File: config.mk
export PLATFORM = ihp-sg13g2
export DESIGN_NAME = hazard_detect
export DESIGN_NICKNAME = d
export VERILOG_FILES = /design/src/rtl/mips_pipe_pkg.sv /design/src/rtl/hazard_detect_sat_counter.sv /design/src/rtl/hazard_detect.sv
export SDC_FILE = /design/constraint.sdc
export NUM_CORES = 1
export LEC_CHECK = 0
export BUFFER_PORTS_ARGS = -buffer_cell sg13g2_buf_4
export CORE_MARGIN = 25
export CORE_UTILIZATION = 38
export DETAILED_ROUTE_END_ITERATION = 10
export PLACE_DENSITY = 0.68
export SYNTH_ARGS = -nofsm -noshare
export SYNTH_HDL_FRONTEND = slang
export SYNTH_SLANG_ARGS = --single-unit
File: constraint.sdc
create_clock -name clk -period 1.6 [get_ports clk]
set_clock_uncertainty 0.05 [all_clocks]
set_input_delay 0.24 -clock clk [delete_from_list [all_inputs] [get_ports clk]]
set_output_delay 0.24 -clock clk [all_outputs]
set_load 0.05 [all_outputs]
File: src/rtl/mips_pipe_pkg.sv
// Shared types and constants for the pipeline control blocks.
// State encoding of the hazard FSM, the hard-wired zero register and default counter width.
// No logic; pure declarations plus one compare helper.
package mips_pipe_pkg;

    typedef enum logic {
        HZ_RUN  = 1'b0,
        HZ_LDBR = 1'b1
    } hz_state_e;

    localparam logic [4:0] REG_ZERO = 5'd0;
    localparam int         CNT_W    = 16;

    // A destination only creates a dependency if it is a real register ($0 is constant).
    function automatic logic regHit(input logic [4:0] dest, input logic [4:0] src);
        return (dest != REG_ZERO) && (dest == src);
    endfunction

endpackage

File: src/rtl/hazard_detect_sat_counter.sv
// Saturating up-counter used for the hazard performance counters.
// Latency: count visible the cycle after inc; sticks at all-ones instead of wrapping.
// No backpressure; caller gates inc.
module sat_counter #(
    parameter int W = 16
) (
    input  logic         clk,
    input  logic         rst_n,
    input  logic         inc,
    output logic [W-1:0] q
);

    localparam logic [W-1:0] ONE = {{(W-1){1'b0}}, 1'b1};
    localparam logic [W-1:0] MAX = {W{1'b1}};

    always_ff @(posedge clk or negedge rst_n) begin
        if (!rst_n) begin
            q <= '0;
        end else if (inc && (q != MAX)) begin
            q <= q + ONE;
        end
    end

endmodule

File: src/rtl/hazard_detect.sv
// ID-stage hazard unit: load-use / branch-operand stalls, taken-branch flush, memory freeze.
// Latency: all controls are combinational in the current cycle; only FSM and counters are registered.
// Backpressure: MemBusy freezes everything and overrides stall, which in turn overrides flush.
module hazard_detect
    import mips_pipe_pkg::*;
#(
    parameter int CNT_W = mips_pipe_pkg::CNT_W
) (
    input  logic             clk,
    input  logic             rst_n,
    input  logic [4:0]       IfIdRs,
    input  logic [4:0]       IfIdRt,
    input  logic             IfIdUsesRt,
    input  logic             IdBranch,
    input  logic             BranchTaken,
    input  logic             IdExMemRead,
    input  logic             IdExRegWrite,
    input  logic [4:0]       IdExRt,
    input  logic [4:0]       IdExRd,
    input  logic             ExMemMemRead,
    input  logic [4:0]       ExMemRd,
    input  logic             MemBusy,
    output logic             PcWrite,
    output logic             IfIdWrite,
    output logic             IdExBubble,
    output logic             IfIdFlush,
    output logic             PipeFreeze,
    output logic [CNT_W-1:0] StallCnt,
    output logic [CNT_W-1:0] FlushCnt
);

    hz_state_e state, stateNxt;

    logic loadUse, brAlu, brLoad, brMem, anyHaz;
    logic freeze, stall, flush;

    always_comb begin
        loadUse = IdExMemRead &
                  (regHit(IdExRt, IfIdRs) | (IfIdUsesRt & regHit(IdExRt, IfIdRt)));
        brAlu   = IdBranch & IdExRegWrite & !IdExMemRead &
                  (regHit(IdExRd, IfIdRs) | regHit(IdExRd, IfIdRt));
        brLoad  = IdBranch & IdExMemRead &
                  (regHit(IdExRt, IfIdRs) | regHit(IdExRt, IfIdRt));
        brMem   = IdBranch & ExMemMemRead &
                  (regHit(ExMemRd, IfIdRs) | regHit(ExMemRd, IfIdRt));
        anyHaz  = loadUse | brAlu | brLoad | brMem;
    end

    always_ff @(posedge clk or negedge rst_n) begin
        if (!rst_n) begin
            state <= HZ_RUN;
        end else begin
            state <= stateNxt;
        end
    end

    // LDBR exists only to guarantee the second bubble of a load feeding a branch.
    always_comb begin
        stateNxt = state;
        if (!MemBusy) begin
            case (state)
                HZ_RUN:  if (brLoad) stateNxt = HZ_LDBR;
                HZ_LDBR: stateNxt = HZ_RUN;
                default: stateNxt = HZ_RUN;
            endcase
        end
    end

    always_comb begin
        freeze = MemBusy;
        stall  = !freeze & ((state == HZ_LDBR) | ((state == HZ_RUN) & anyHaz));
        flush  = !freeze & !stall & IdBranch & BranchTaken;
    end

    // Reset forces a safe bubble-and-hold pattern regardless of the pipeline inputs.
    always_comb begin
        PcWrite    = !freeze & !stall;
        IfIdWrite  = !freeze & !stall;
        IdExBubble = stall;
        IfIdFlush  = flush;
        PipeFreeze = freeze;
        if (!rst_n) begin
            PcWrite    = 1'b0;
            IfIdWrite  = 1'b0;
            IdExBubble = 1'b1;
            IfIdFlush  = 1'b0;
            PipeFreeze = 1'b0;
        end
    end

    sat_counter #(.W(CNT_W)) uStallCnt (
        .clk   (clk),
        .rst_n (rst_n),
        .inc   (stall),
        .q     (StallCnt)
    );

    sat_counter #(.W(CNT_W)) uFlushCnt (
        .clk   (clk),
        .rst_n (rst_n),
        .inc   (flush),
        .q     (FlushCnt)
    );

endmodule
==> results of run 1 <==
[per-stage QoR]
step	worst slack (ns)	power [uW]	area, um^2	hold WS [ns]
floorplan	-0.180	1610	3610	0.283
global placement	-0.0558	1870	4880	0.232
detailed placement	-0.0818	1880	4880	0.235
CTS	-0.0388	2310	5190	0.151
global route	-0.0741	2390	5260	0.139
finish	-0.00412	2290	5260	0.161
[per-layer routing]
| layer | vias up | share of wire, % | GRT usage, % | wire length (um) |
|---|---|---|---|---|
| Metal1 | 1008 | - | - | - |
| Metal3 | 16 | 48 | 9.22 | 4100 |
| Metal5 | - | 0 | 0 | 0 |
| Metal4 | 0 | 0.53 | 0 | 45 |
| Metal2 | 806 | 51 | 13.3 | 4370 |
[registers in the layout (all words and copies together) (netlist names)]
| name | flops |
|---|---|
| uFlushCnt.q | 16 |
| uStallCnt.q | 16 |
| state | 1 |
[synth_stat cells, types with 2 or more instances]
master    number  share of area [%]
a21oi_1        3               0.76
and2_1         3               0.76
and3_1         2               0.71
and4_1         2               0.81
buf_1          3               0.61
dfrbpq_1      33                 45
inv_1         10                1.5
mux2_1         3                1.5
nand2_1       15                3.0
nand2b_1       3               0.76
nand3_1       15                3.8
nand4_1       12                3.6
nor2_1         4               0.81
nor2b_1        4                1.0
nor3_1        13                3.3
nor4_1        12                3.6
nor4_2         3                1.8
o21ai_1        4                1.0
xnor2_1       25                 10
xor2_1        32                 13
[power breakdown]
group | internal, uW | switching [uW]
Clock | 219 | 192
Sequential | 1240 | 73.7
Combinational | 249 | 318
Total | 1710 | 583
[logic make-up after synthesis]
logic type / share of synthesized area (%)
buffers and inverters: 2.78
AOI/OAI and AO/OA: 2.53
muxes: 1.52
and+or+nand+nor: 25.1
DFF: 45.0
xor gates and xnor gates: 23.1
[area by class of cell]
type,count,area [um^2]
flip-flops and latches,33,1620
inverters,10,54.4
clock buffers,9,131
repair buffers,116,1490
multi-input cells,160,1930
clock inverters,7,38.1
fillers,495,3860
[path summary, 6_finish.rpt]
path / start / end / slack, ns / cells after the start
worst max-delay path: IfIdRs[3] / IfIdFlush / -0.004 / 11
worst min-delay path: rst_n / uFlushCnt.q[5] / 0.16 / 1
worst max register to register: uStallCnt.q[10] / uStallCnt.q[1] / 0.18 / 6
worst min register to register: uFlushCnt.q[9] / uFlushCnt.q[9] / 0.24 / 1
max in group asynchronous: rst_n / uStallCnt.q[5] / 0.93 / 3
min in group clk: MemBusy / state / 0.19 / 2
[timing repair]
action,in CTS,in global routing
pin swaps,6,8
setup buffers,5,1
resized for setup,9,8
setup endpoints to repair,2,9
hold buffers,0,0
endpoints found under the hold margin,0,0
==> results.py, run 1 <==
metrics = {
    "outcome": {
        "run_status": "finished, violations left",
        "failed_checks": "negative setup slack",
    },
    "power": {
        "lkg_pwr_uw": 0.279,
        "power.density_nw_per_um2": 435,
        "ir_worst_vdd_v": 0.00321,
    },
    "finish": {
        "final_net_count": 364,
        "drive_gt1_share_pct": 29.3,
        "synthToLayoutAreaGrowth_pct": 46.5,
        "antenna_cells": 0,
        "final_core_util_pct": 57.7,
        "mostFrequentLayoutCells": "73 x buf_4, 39 x buf_1, 33 x dfrbpq_1",
        "instances_no_fill": 335,
        "mostFrequentLayoutCell": "buf_4",
    },
    "route": {
        "routed_wirelength_mm": 8.52,
        "drcViolationCount": 0,
        "routed_via_density": 5.46,
        "drt_pre_antenna_iters": 4,
        "detail-route-antenna-nets": 0,
        "drt-wirelength-per-cell_um": 25.4,
        "vias": 1830,
        "drt_iter0_drc": 97,
    },
    "clock_tree": {
        "number_of_buffers_added_by_the_clock_tree_synthesis_step": 9,
        "cts_tree": "done",
        "clk_pin_slew_worst_paths_ns": 0.04,
        "clockRootBuffer": "buf_4",
        "h_tree_levels": 3,
        "max-clock-path-buffers": 2,
        "clock_insertion_delay_at_the_later_pin_of_the_skew_report_ns": 0.22,
        "cts.sink_count": 33,
    },
    "setup_path": {
        "crit_path_start_kind": "input port",
        "timing.critical_path.to_type": "output pin",
        "path_cells": "buf_4, buf_2, xor2_1, nor3_1, nand3_1, a21oi_2, nor4_2, buf_8, buf_2, and4_2, buf_8",
        "worst_ep_required_time_ns": 1.31,
        "crit_buf_inv": 5,
        "path_delay_family": "buffers and inverters",
        "critPathSlowestCell": "and4_2",
        "cpPeakStageDelay_ns": 0.17,
        "largest_fanout_of_any_net_on_the_critical_path": 5,
        "critPathKind": "input port to output pin",
        "critical_path_arrival_ns": 1.31,
    },
    "floorplanning": {
        "initial_utilization_pct": 39.4,
        "die-width_um": 147,
        "ioPinCount": 71,
        "die_h_um": 147,
        "tap_count": 0,
        "row_count": 25,
        "floorplan.core_area_um2": 9120,
        "die-area_um2": 21700,
    },
    "global_route": {
        "grt_pass1_vias": 1991,
        "global_route.overflow_total": 0,
        "groute.usage.overall_pct": 5.52,
        "grt_antenna_before_repair": 0,
        "grt_start_max_net_pins": 9,
        "wire_length_of_the_first_global_routing_pass_mm": 13.1,
    },
    "sta": {
        "fanout_violations": 0,
        "fmax_ghz": 0.623,
        "worst_pin_slew_ns": 0.255,
        "finalCriticalPeriod_ns": 1.60,
        "timing_hold_violations_final": 0,
        "final.setup.tns_ns": -0.00412,
        "grt_setup_unrepaired": "true",
        "max-slew-margin-rel_pct": 89.8,
        "setup_viol_count_final": 1,
        "final_max_slew_viol_count": 0,
        "post-route-worst-setup-slack_ns": -0.00412,
        "fraction_of_the_cycle_the_final_worst_path_needs_pct": 100,
    },
    "synthesis": {
        "ys.flop_type": "dfrbpq_1",
        "seq_area_frac_synth_pct": 45.0,
        "synth_seq_cells": 33,
        "yosysWarningCount": 1,
        "post_synth_instance_area_um2": 3590,
        "mappedNetlistNets": 242,
        "synthDistinctLibCells": 27,
        "syn_avg_cell_area_um2": 17.3,
        "postSynthCellCount": 208,
    },
    "placed_design": {
        "number_of_buffer_cells_added_on_primary_ports": 70,
        "dpl.hpwl_mm": 7.03,
        "dp_cells": 313,
        "place.gp.congestion": 0.579,
    },
    "job": {
        "max_cap_violations": 0,
    },
    "hold_path": {
        "hold_path.class": "input port to asynchronous set/reset pin",
    },
}
Power figures use the tool's default switching activity.
==> run 2: changes to the inputs <==
CORE_ASPECT_RATIO = 1.25   (was unset)
==> results.py, run 2 (synthesis results as in run 1) <==
metrics = {
    "sta": {
        "fanout_violations": 0,
        "max-slew-margin-rel_pct": 90.5,
        "fraction_of_the_cycle_the_final_worst_path_needs_pct": 107,
        "final.hold.worst_slack_ns": 0.209,
        "timing_hold_violations_final": 0,
        "worst_pin_slew_ns": 0.239,
        "fmax_ghz": 0.583,
        "post-route-worst-setup-slack_ns": -0.115,
        "finalCriticalPeriod_ns": 1.72,
        "setup_viol_count_final": 5,
        "grt_setup_unrepaired": "true",
        "final_max_slew_viol_count": 0,
    },
    "route": {
        "detail-route-antenna-nets": 0,
        "vias": 1920,
        "drt_iter0_drc": 108,
        "drcViolationCount": 0,
        "drt-wirelength-per-cell_um": 25.2,
        "drt_pre_antenna_iters": 4,
        "routed.top_layer": "Metal4",
        "routed_wirelength_mm": 9.04,
        "metal3_wirelength_mm": 3.72,
        "routed_via_density": 5.35,
        "routed_wire_length_on_metal4_um": 209,
        "metal2Wirelength_mm": 5.11,
    },
    "global_route": {
        "grt_antenna_before_repair": 0,
        "wire_length_of_the_first_global_routing_pass_mm": 14.0,
        "groute.usage.overall_pct": 5.71,
        "grt_pass1_vias": 2045,
        "global_route.overflow_total": 0,
        "grt_start_max_net_pins": 9,
    },
    "setup_path": {
        "timing.reg2reg.setup_slack_ns": 0.18,
        "rr_worst_depth": 7,
        "crit_path_start_kind": "input port",
        "timing.critical_path.to_type": "output pin",
        "critPathKind": "input port to output pin",
        "crit_reg_reg_endpoint": "uStallCnt.q[12]",
        "critPathSlowestCell": "nor4_2",
        "rr_startpoint": "uStallCnt.q[3]",
        "cpPeakStageDelay_ns": 0.23,
        "critical_path_arrival_ns": 1.43,
        "largest_fanout_of_any_net_on_the_critical_path": 5,
        "path_cells": "buf_16, or4_1, o21ai_1, buf_1, a21oi_2, nor4_2, buf_2, and3_2, buf_8",
        "worst_ep_required_time_ns": 1.31,
    },
    "finish": {
        "instances_no_fill": 359,
        "drive_gt1_share_pct": 28.4,
        "num-fill-cells": 508,
        "synthToLayoutAreaGrowth_pct": 51.0,
        "final_net_count": 388,
        "mostFrequentLayoutCells": "67 x buf_4, 53 x buf_1, 33 x dfrbpq_1",
        "mostFrequentLayoutCell": "buf_4",
        "largest_registers": "uFlushCnt.q x16, uStallCnt.q x16, state x1",
        "antenna_cells": 0,
    },
    "clock_tree": {
        "clock_insertion_delay_at_the_later_pin_of_the_skew_report_ns": 0.22,
        "cts.sink_count": 33,
        "hold_buffers": 0,
        "h_tree_levels": 3,
        "max-clock-path-buffers": 2,
        "clockRootBuffer": "buf_4",
        "cts_tree": "done",
        "clk_pin_slew_worst_paths_ns": 0.04,
        "number_of_buffers_added_by_the_clock_tree_synthesis_step": 9,
    },
    "hold_path": {
        "worstHoldPathCells": 3,
        "holdCritStartpoint": "MemBusy",
        "hold_path.class": "input port to flop",
        "hold_end": "uStallCnt.q[10]",
    },
    "floorplanning": {
        "floorplan.core_area_um2": 9140,
        "die-area_um2": 21700,
        "ioPinCount": 71,
        "row_count": 28,
        "tap_count": 0,
        "die_h_um": 159,
        "initial_utilization_pct": 39.2,
        "die-width_um": 137,
    },
    "placed_design": {
        "dp_cells": 325,
        "number_of_buffer_cells_added_on_primary_ports": 70,
        "place.gp.congestion": 0.555,
        "dp_worst_setup_slack_ns": -0.0950,
        "dpl.hpwl_mm": 7.28,
    },
    "power": {
        "power.density_nw_per_um2": 428,
        "ir_worst_vdd_v": 0.00343,
        "power.total_uw": 2320,
        "lkg_pwr_uw": 0.270,
    },
    "job": {
        "max_cap_violations": 0,
    },
    "outcome": {
        "run_status": "finished, violations left",
        "failed_checks": "negative setup slack",
    },
}
## run 2: cell types whose count changed in the layout (fill, tap and decap cells not counted), moves of 3 or more
cell and change:
buf_1 +14, buf_2 +11, buf_4 -6, buf_8 +6, nor4_1 +3, nor4_2 -3
## run 2: repair_timing
action | in CTS | in global routing
setup buffers | 21 | 5
resized for setup | 10 | 12
pin swaps | 8 | 4
cloned | 0 | 0
setup endpoints to repair | 4 | 9
## run 2: critical path: cells and delay by family
kind                   cells  cell delay [ns]
and+or+nand+nor            3             0.59
AOI/OAI and AO/OA          2             0.19
buffers and inverters      4             0.41
## run 2: worst max-delay path by stage
stage	startpoint	to	depth (start not counted)	slack [ns]
after floorplan	IdExRt[2]	PcWrite	7	-0.18
after CTS	IdExRt[2]	IfIdFlush	8	-0.03
final	IdExRt[1]	PcWrite	9	-0.12
after detailed placement	IdExRt[2]	PcWrite	8	-0.09
after global placement	IfIdRt[1]	uStallCnt.q[14]	9	-0.1
after global routing	IdExRt[1]	PcWrite	9	-0.22
## run 2: final cells by class
type | count | area (um^2) | area share [%]
timing repair buffer | 140 | 1700 | 31.4
clock inverter | 7 | 38.1 | 0.703
clock buffer | 9 | 131 | 2.41
multi-input combinational | 160 | 1880 | 34.7
inverter | 10 | 54.4 | 1.00
sequential | 33 | 1620 | 29.8
## run 2: where the power goes
part	switching (uW)	internal, uW
combinational	328	261
clock	200	219
sequential	76.5	1240
## run 2: layer usage
metal | vias to the layer above | GRT usage [%]
Metal5 | - | 0
Metal1 | 1054 | -
Metal4 | 0 | 0
Metal2 | 833 | 15.4
Metal3 | 33 | 8.28
## run 2: per-stage QoR
step                setup TNS, ns  utilization, %  cell area (um^2)
finish                     -0.423            59.3              5420
global route               -0.957            59.3              5420
CTS                       -0.0796            58.9              5390
detailed placement          -1.01            54.4              4970
global placement           -0.890            54.4              4970
floorplan                  -0.408               -              3610
==> run 3: changes to the inputs <==
PLACE_DENSITY = 0.71   (was 0.68)
==> results.py, run 3 (synthesis results as in run 1) <==
metrics = {
    "floorplanning": {
        "row_count": 28,
        "ioPinCount": 71,
        "die-width_um": 137,
        "floorplan.core_area_um2": 9140,
        "die-area_um2": 21700,
        "initial_utilization_pct": 39.2,
        "die_h_um": 159,
        "tap_count": 0,
    },
    "setup_path": {
        "critical_path_arrival_ns": 1.31,
        "rr_startpoint": "uStallCnt.q[0]",
        "rr_worst_depth": 7,
        "crit_path_start_kind": "input port",
        "cp_startpoint": "IfIdRt[2]",
        "largest_fanout_of_any_net_on_the_critical_path": 3,
        "worst_ep_required_time_ns": 1.31,
        "timing.critical_path.to_type": "output pin",
        "cp-endpoint": "IfIdFlush",
        "crit_reg_reg_endpoint": "uStallCnt.q[10]",
        "timing.reg2reg.setup_slack_ns": 0.13,
        "critPathKind": "input port to output pin",
    },
    "route": {
        "routed_wire_length_on_metal4_um": 164,
        "routed_via_density": 5.46,
        "routed_wirelength_mm": 8.88,
        "drt-wirelength-per-cell_um": 26.1,
        "metal2Wirelength_mm": 4.92,
        "vias": 1857,
        "drcViolationCount": 0,
        "detail-route-antenna-nets": 0,
        "drt_iter0_drc": 97,
        "drt_pre_antenna_iters": 4,
        "metal3_wirelength_mm": 3.80,
    },
    "clock_tree": {
        "hold_buffers": 0,
        "max-clock-path-buffers": 2,
        "number_of_buffers_added_by_the_clock_tree_synthesis_step": 9,
        "cts_tree": "done",
        "h_tree_levels": 3,
        "cts.sink_count": 33,
        "clock_insertion_delay_at_the_later_pin_of_the_skew_report_ns": 0.22,
        "clk_pin_slew_worst_paths_ns": 0.04,
        "clockRootBuffer": "buf_4",
    },
    "sta": {
        "finalCriticalPeriod_ns": 1.60,
        "final.hold.worst_slack_ns": 0.216,
        "grt_setup_unrepaired": "true",
        "fraction_of_the_cycle_the_final_worst_path_needs_pct": 99.8,
        "fanout_violations": 0,
        "setup_viol_count_final": 0,
        "timing_hold_violations_final": 0,
        "worst_pin_slew_ns": 0.231,
        "post-route-worst-setup-slack_ns": 0.00276,
        "max-slew-margin-rel_pct": 90.8,
        "final_max_slew_viol_count": 0,
        "final.setup.tns_ns": 0,
        "fmax_ghz": 0.626,
    },
    "finish": {
        "mostFrequentLayoutCell": "buf_4",
        "synthToLayoutAreaGrowth_pct": 48.2,
        "postLayoutCellArea_um2": 5320,
        "final_net_count": 369,
        "antenna_cells": 0,
        "largest_registers": "uFlushCnt.q x16, uStallCnt.q x16, state x1",
        "drive_gt1_share_pct": 30.0,
        "mostFrequentLayoutCells": "68 x buf_4, 39 x buf_1, 33 x dfrbpq_1",
        "final_core_util_pct": 58.2,
    },
    "power": {
        "ir_worst_vdd_v": 0.00278,
        "power.density_nw_per_um2": 435,
        "lkg_pwr_uw": 0.281,
    },
    "placed_design": {
        "dpl.hpwl_mm": 7.29,
        "dp_worst_setup_slack_ns": -0.141,
        "place.gp.congestion": 0.558,
        "number_of_buffer_cells_added_on_primary_ports": 70,
        "place_area_um2": 4920,
    },
    "global_route": {
        "grt_start_max_net_pins": 9,
        "wire_length_of_the_first_global_routing_pass_mm": 13.6,
        "global_route.overflow_total": 0,
        "grt_antenna_before_repair": 0,
        "grt_pass1_vias": 2013,
        "groute.usage.overall_pct": 5.58,
    },
    "job": {
        "max_cap_violations": 0,
    },
    "hold_path": {
        "worstHoldPathCells": 3,
        "hold_path.class": "input port to flop",
    },
    "outcome": {
        "run_status": "completed",
    },
}
==> run 3: changes by cell type in the layout (fill, tap and decap cells not counted), sizes merged <==
cell,before,now
buf,149,130
==> run 3: layout make-up <==
class,count,area [um^2]
clock inverters,7,38.1
fillers,480,3830
repair buffers,121,1550
flip-flops and latches,33,1620
clock buffers,9,131
inverters,10,54.4
multi-input cells,160,1930
==> run 3: worst min path at each step <==
stage                   startpoint         endpoint  slack, ns
floorplan                    state            state       0.28
global placement    uStallCnt.q[8]   uStallCnt.q[8]       0.23
detailed placement  uStallCnt.q[8]   uStallCnt.q[8]       0.24
CTS                        MemBusy  uStallCnt.q[10]       0.21
global route               MemBusy  uStallCnt.q[10]       0.22
finish                     MemBusy  uStallCnt.q[10]       0.22
==> run 3: what timing repair did <==
item,in CTS,in global routing
resized for setup,9,12
gates cloned,0,0
pin swaps,6,9
setup endpoints to repair,3,14
setup buffers,4,1
==> run 3: critical path, cell delays in order <==
cell and delay, ns:
buf_8 0.05, xor2_1 0.12, nor3_2 0.06, nand3_1 0.04, a221oi_1 0.08, buf_2 0.11, nor4_2 0.20, buf_2 0.13
and4_2 0.17, buf_8 0.10
==> run 3: through the flow <==
stage	total power, uW	instances
detailed placement	1880	319
floorplan	1610	208
global route	2410	340
CTS	2320	339
finish	2310	340
global placement	1870	319
==> run 3: per-layer routing <==
layer,up-vias,track usage [%],part of all wire [%]
Metal5,-,0,0
Metal4,0,0.164,1.8
Metal3,29,8.65,43
Metal2,815,14.2,55
Metal1,1013,-,-
==> run 3: power by group <==
part           internal, uW  switching (uW)
clock network           219             199
registers              1240            71.5
logic                   254             333
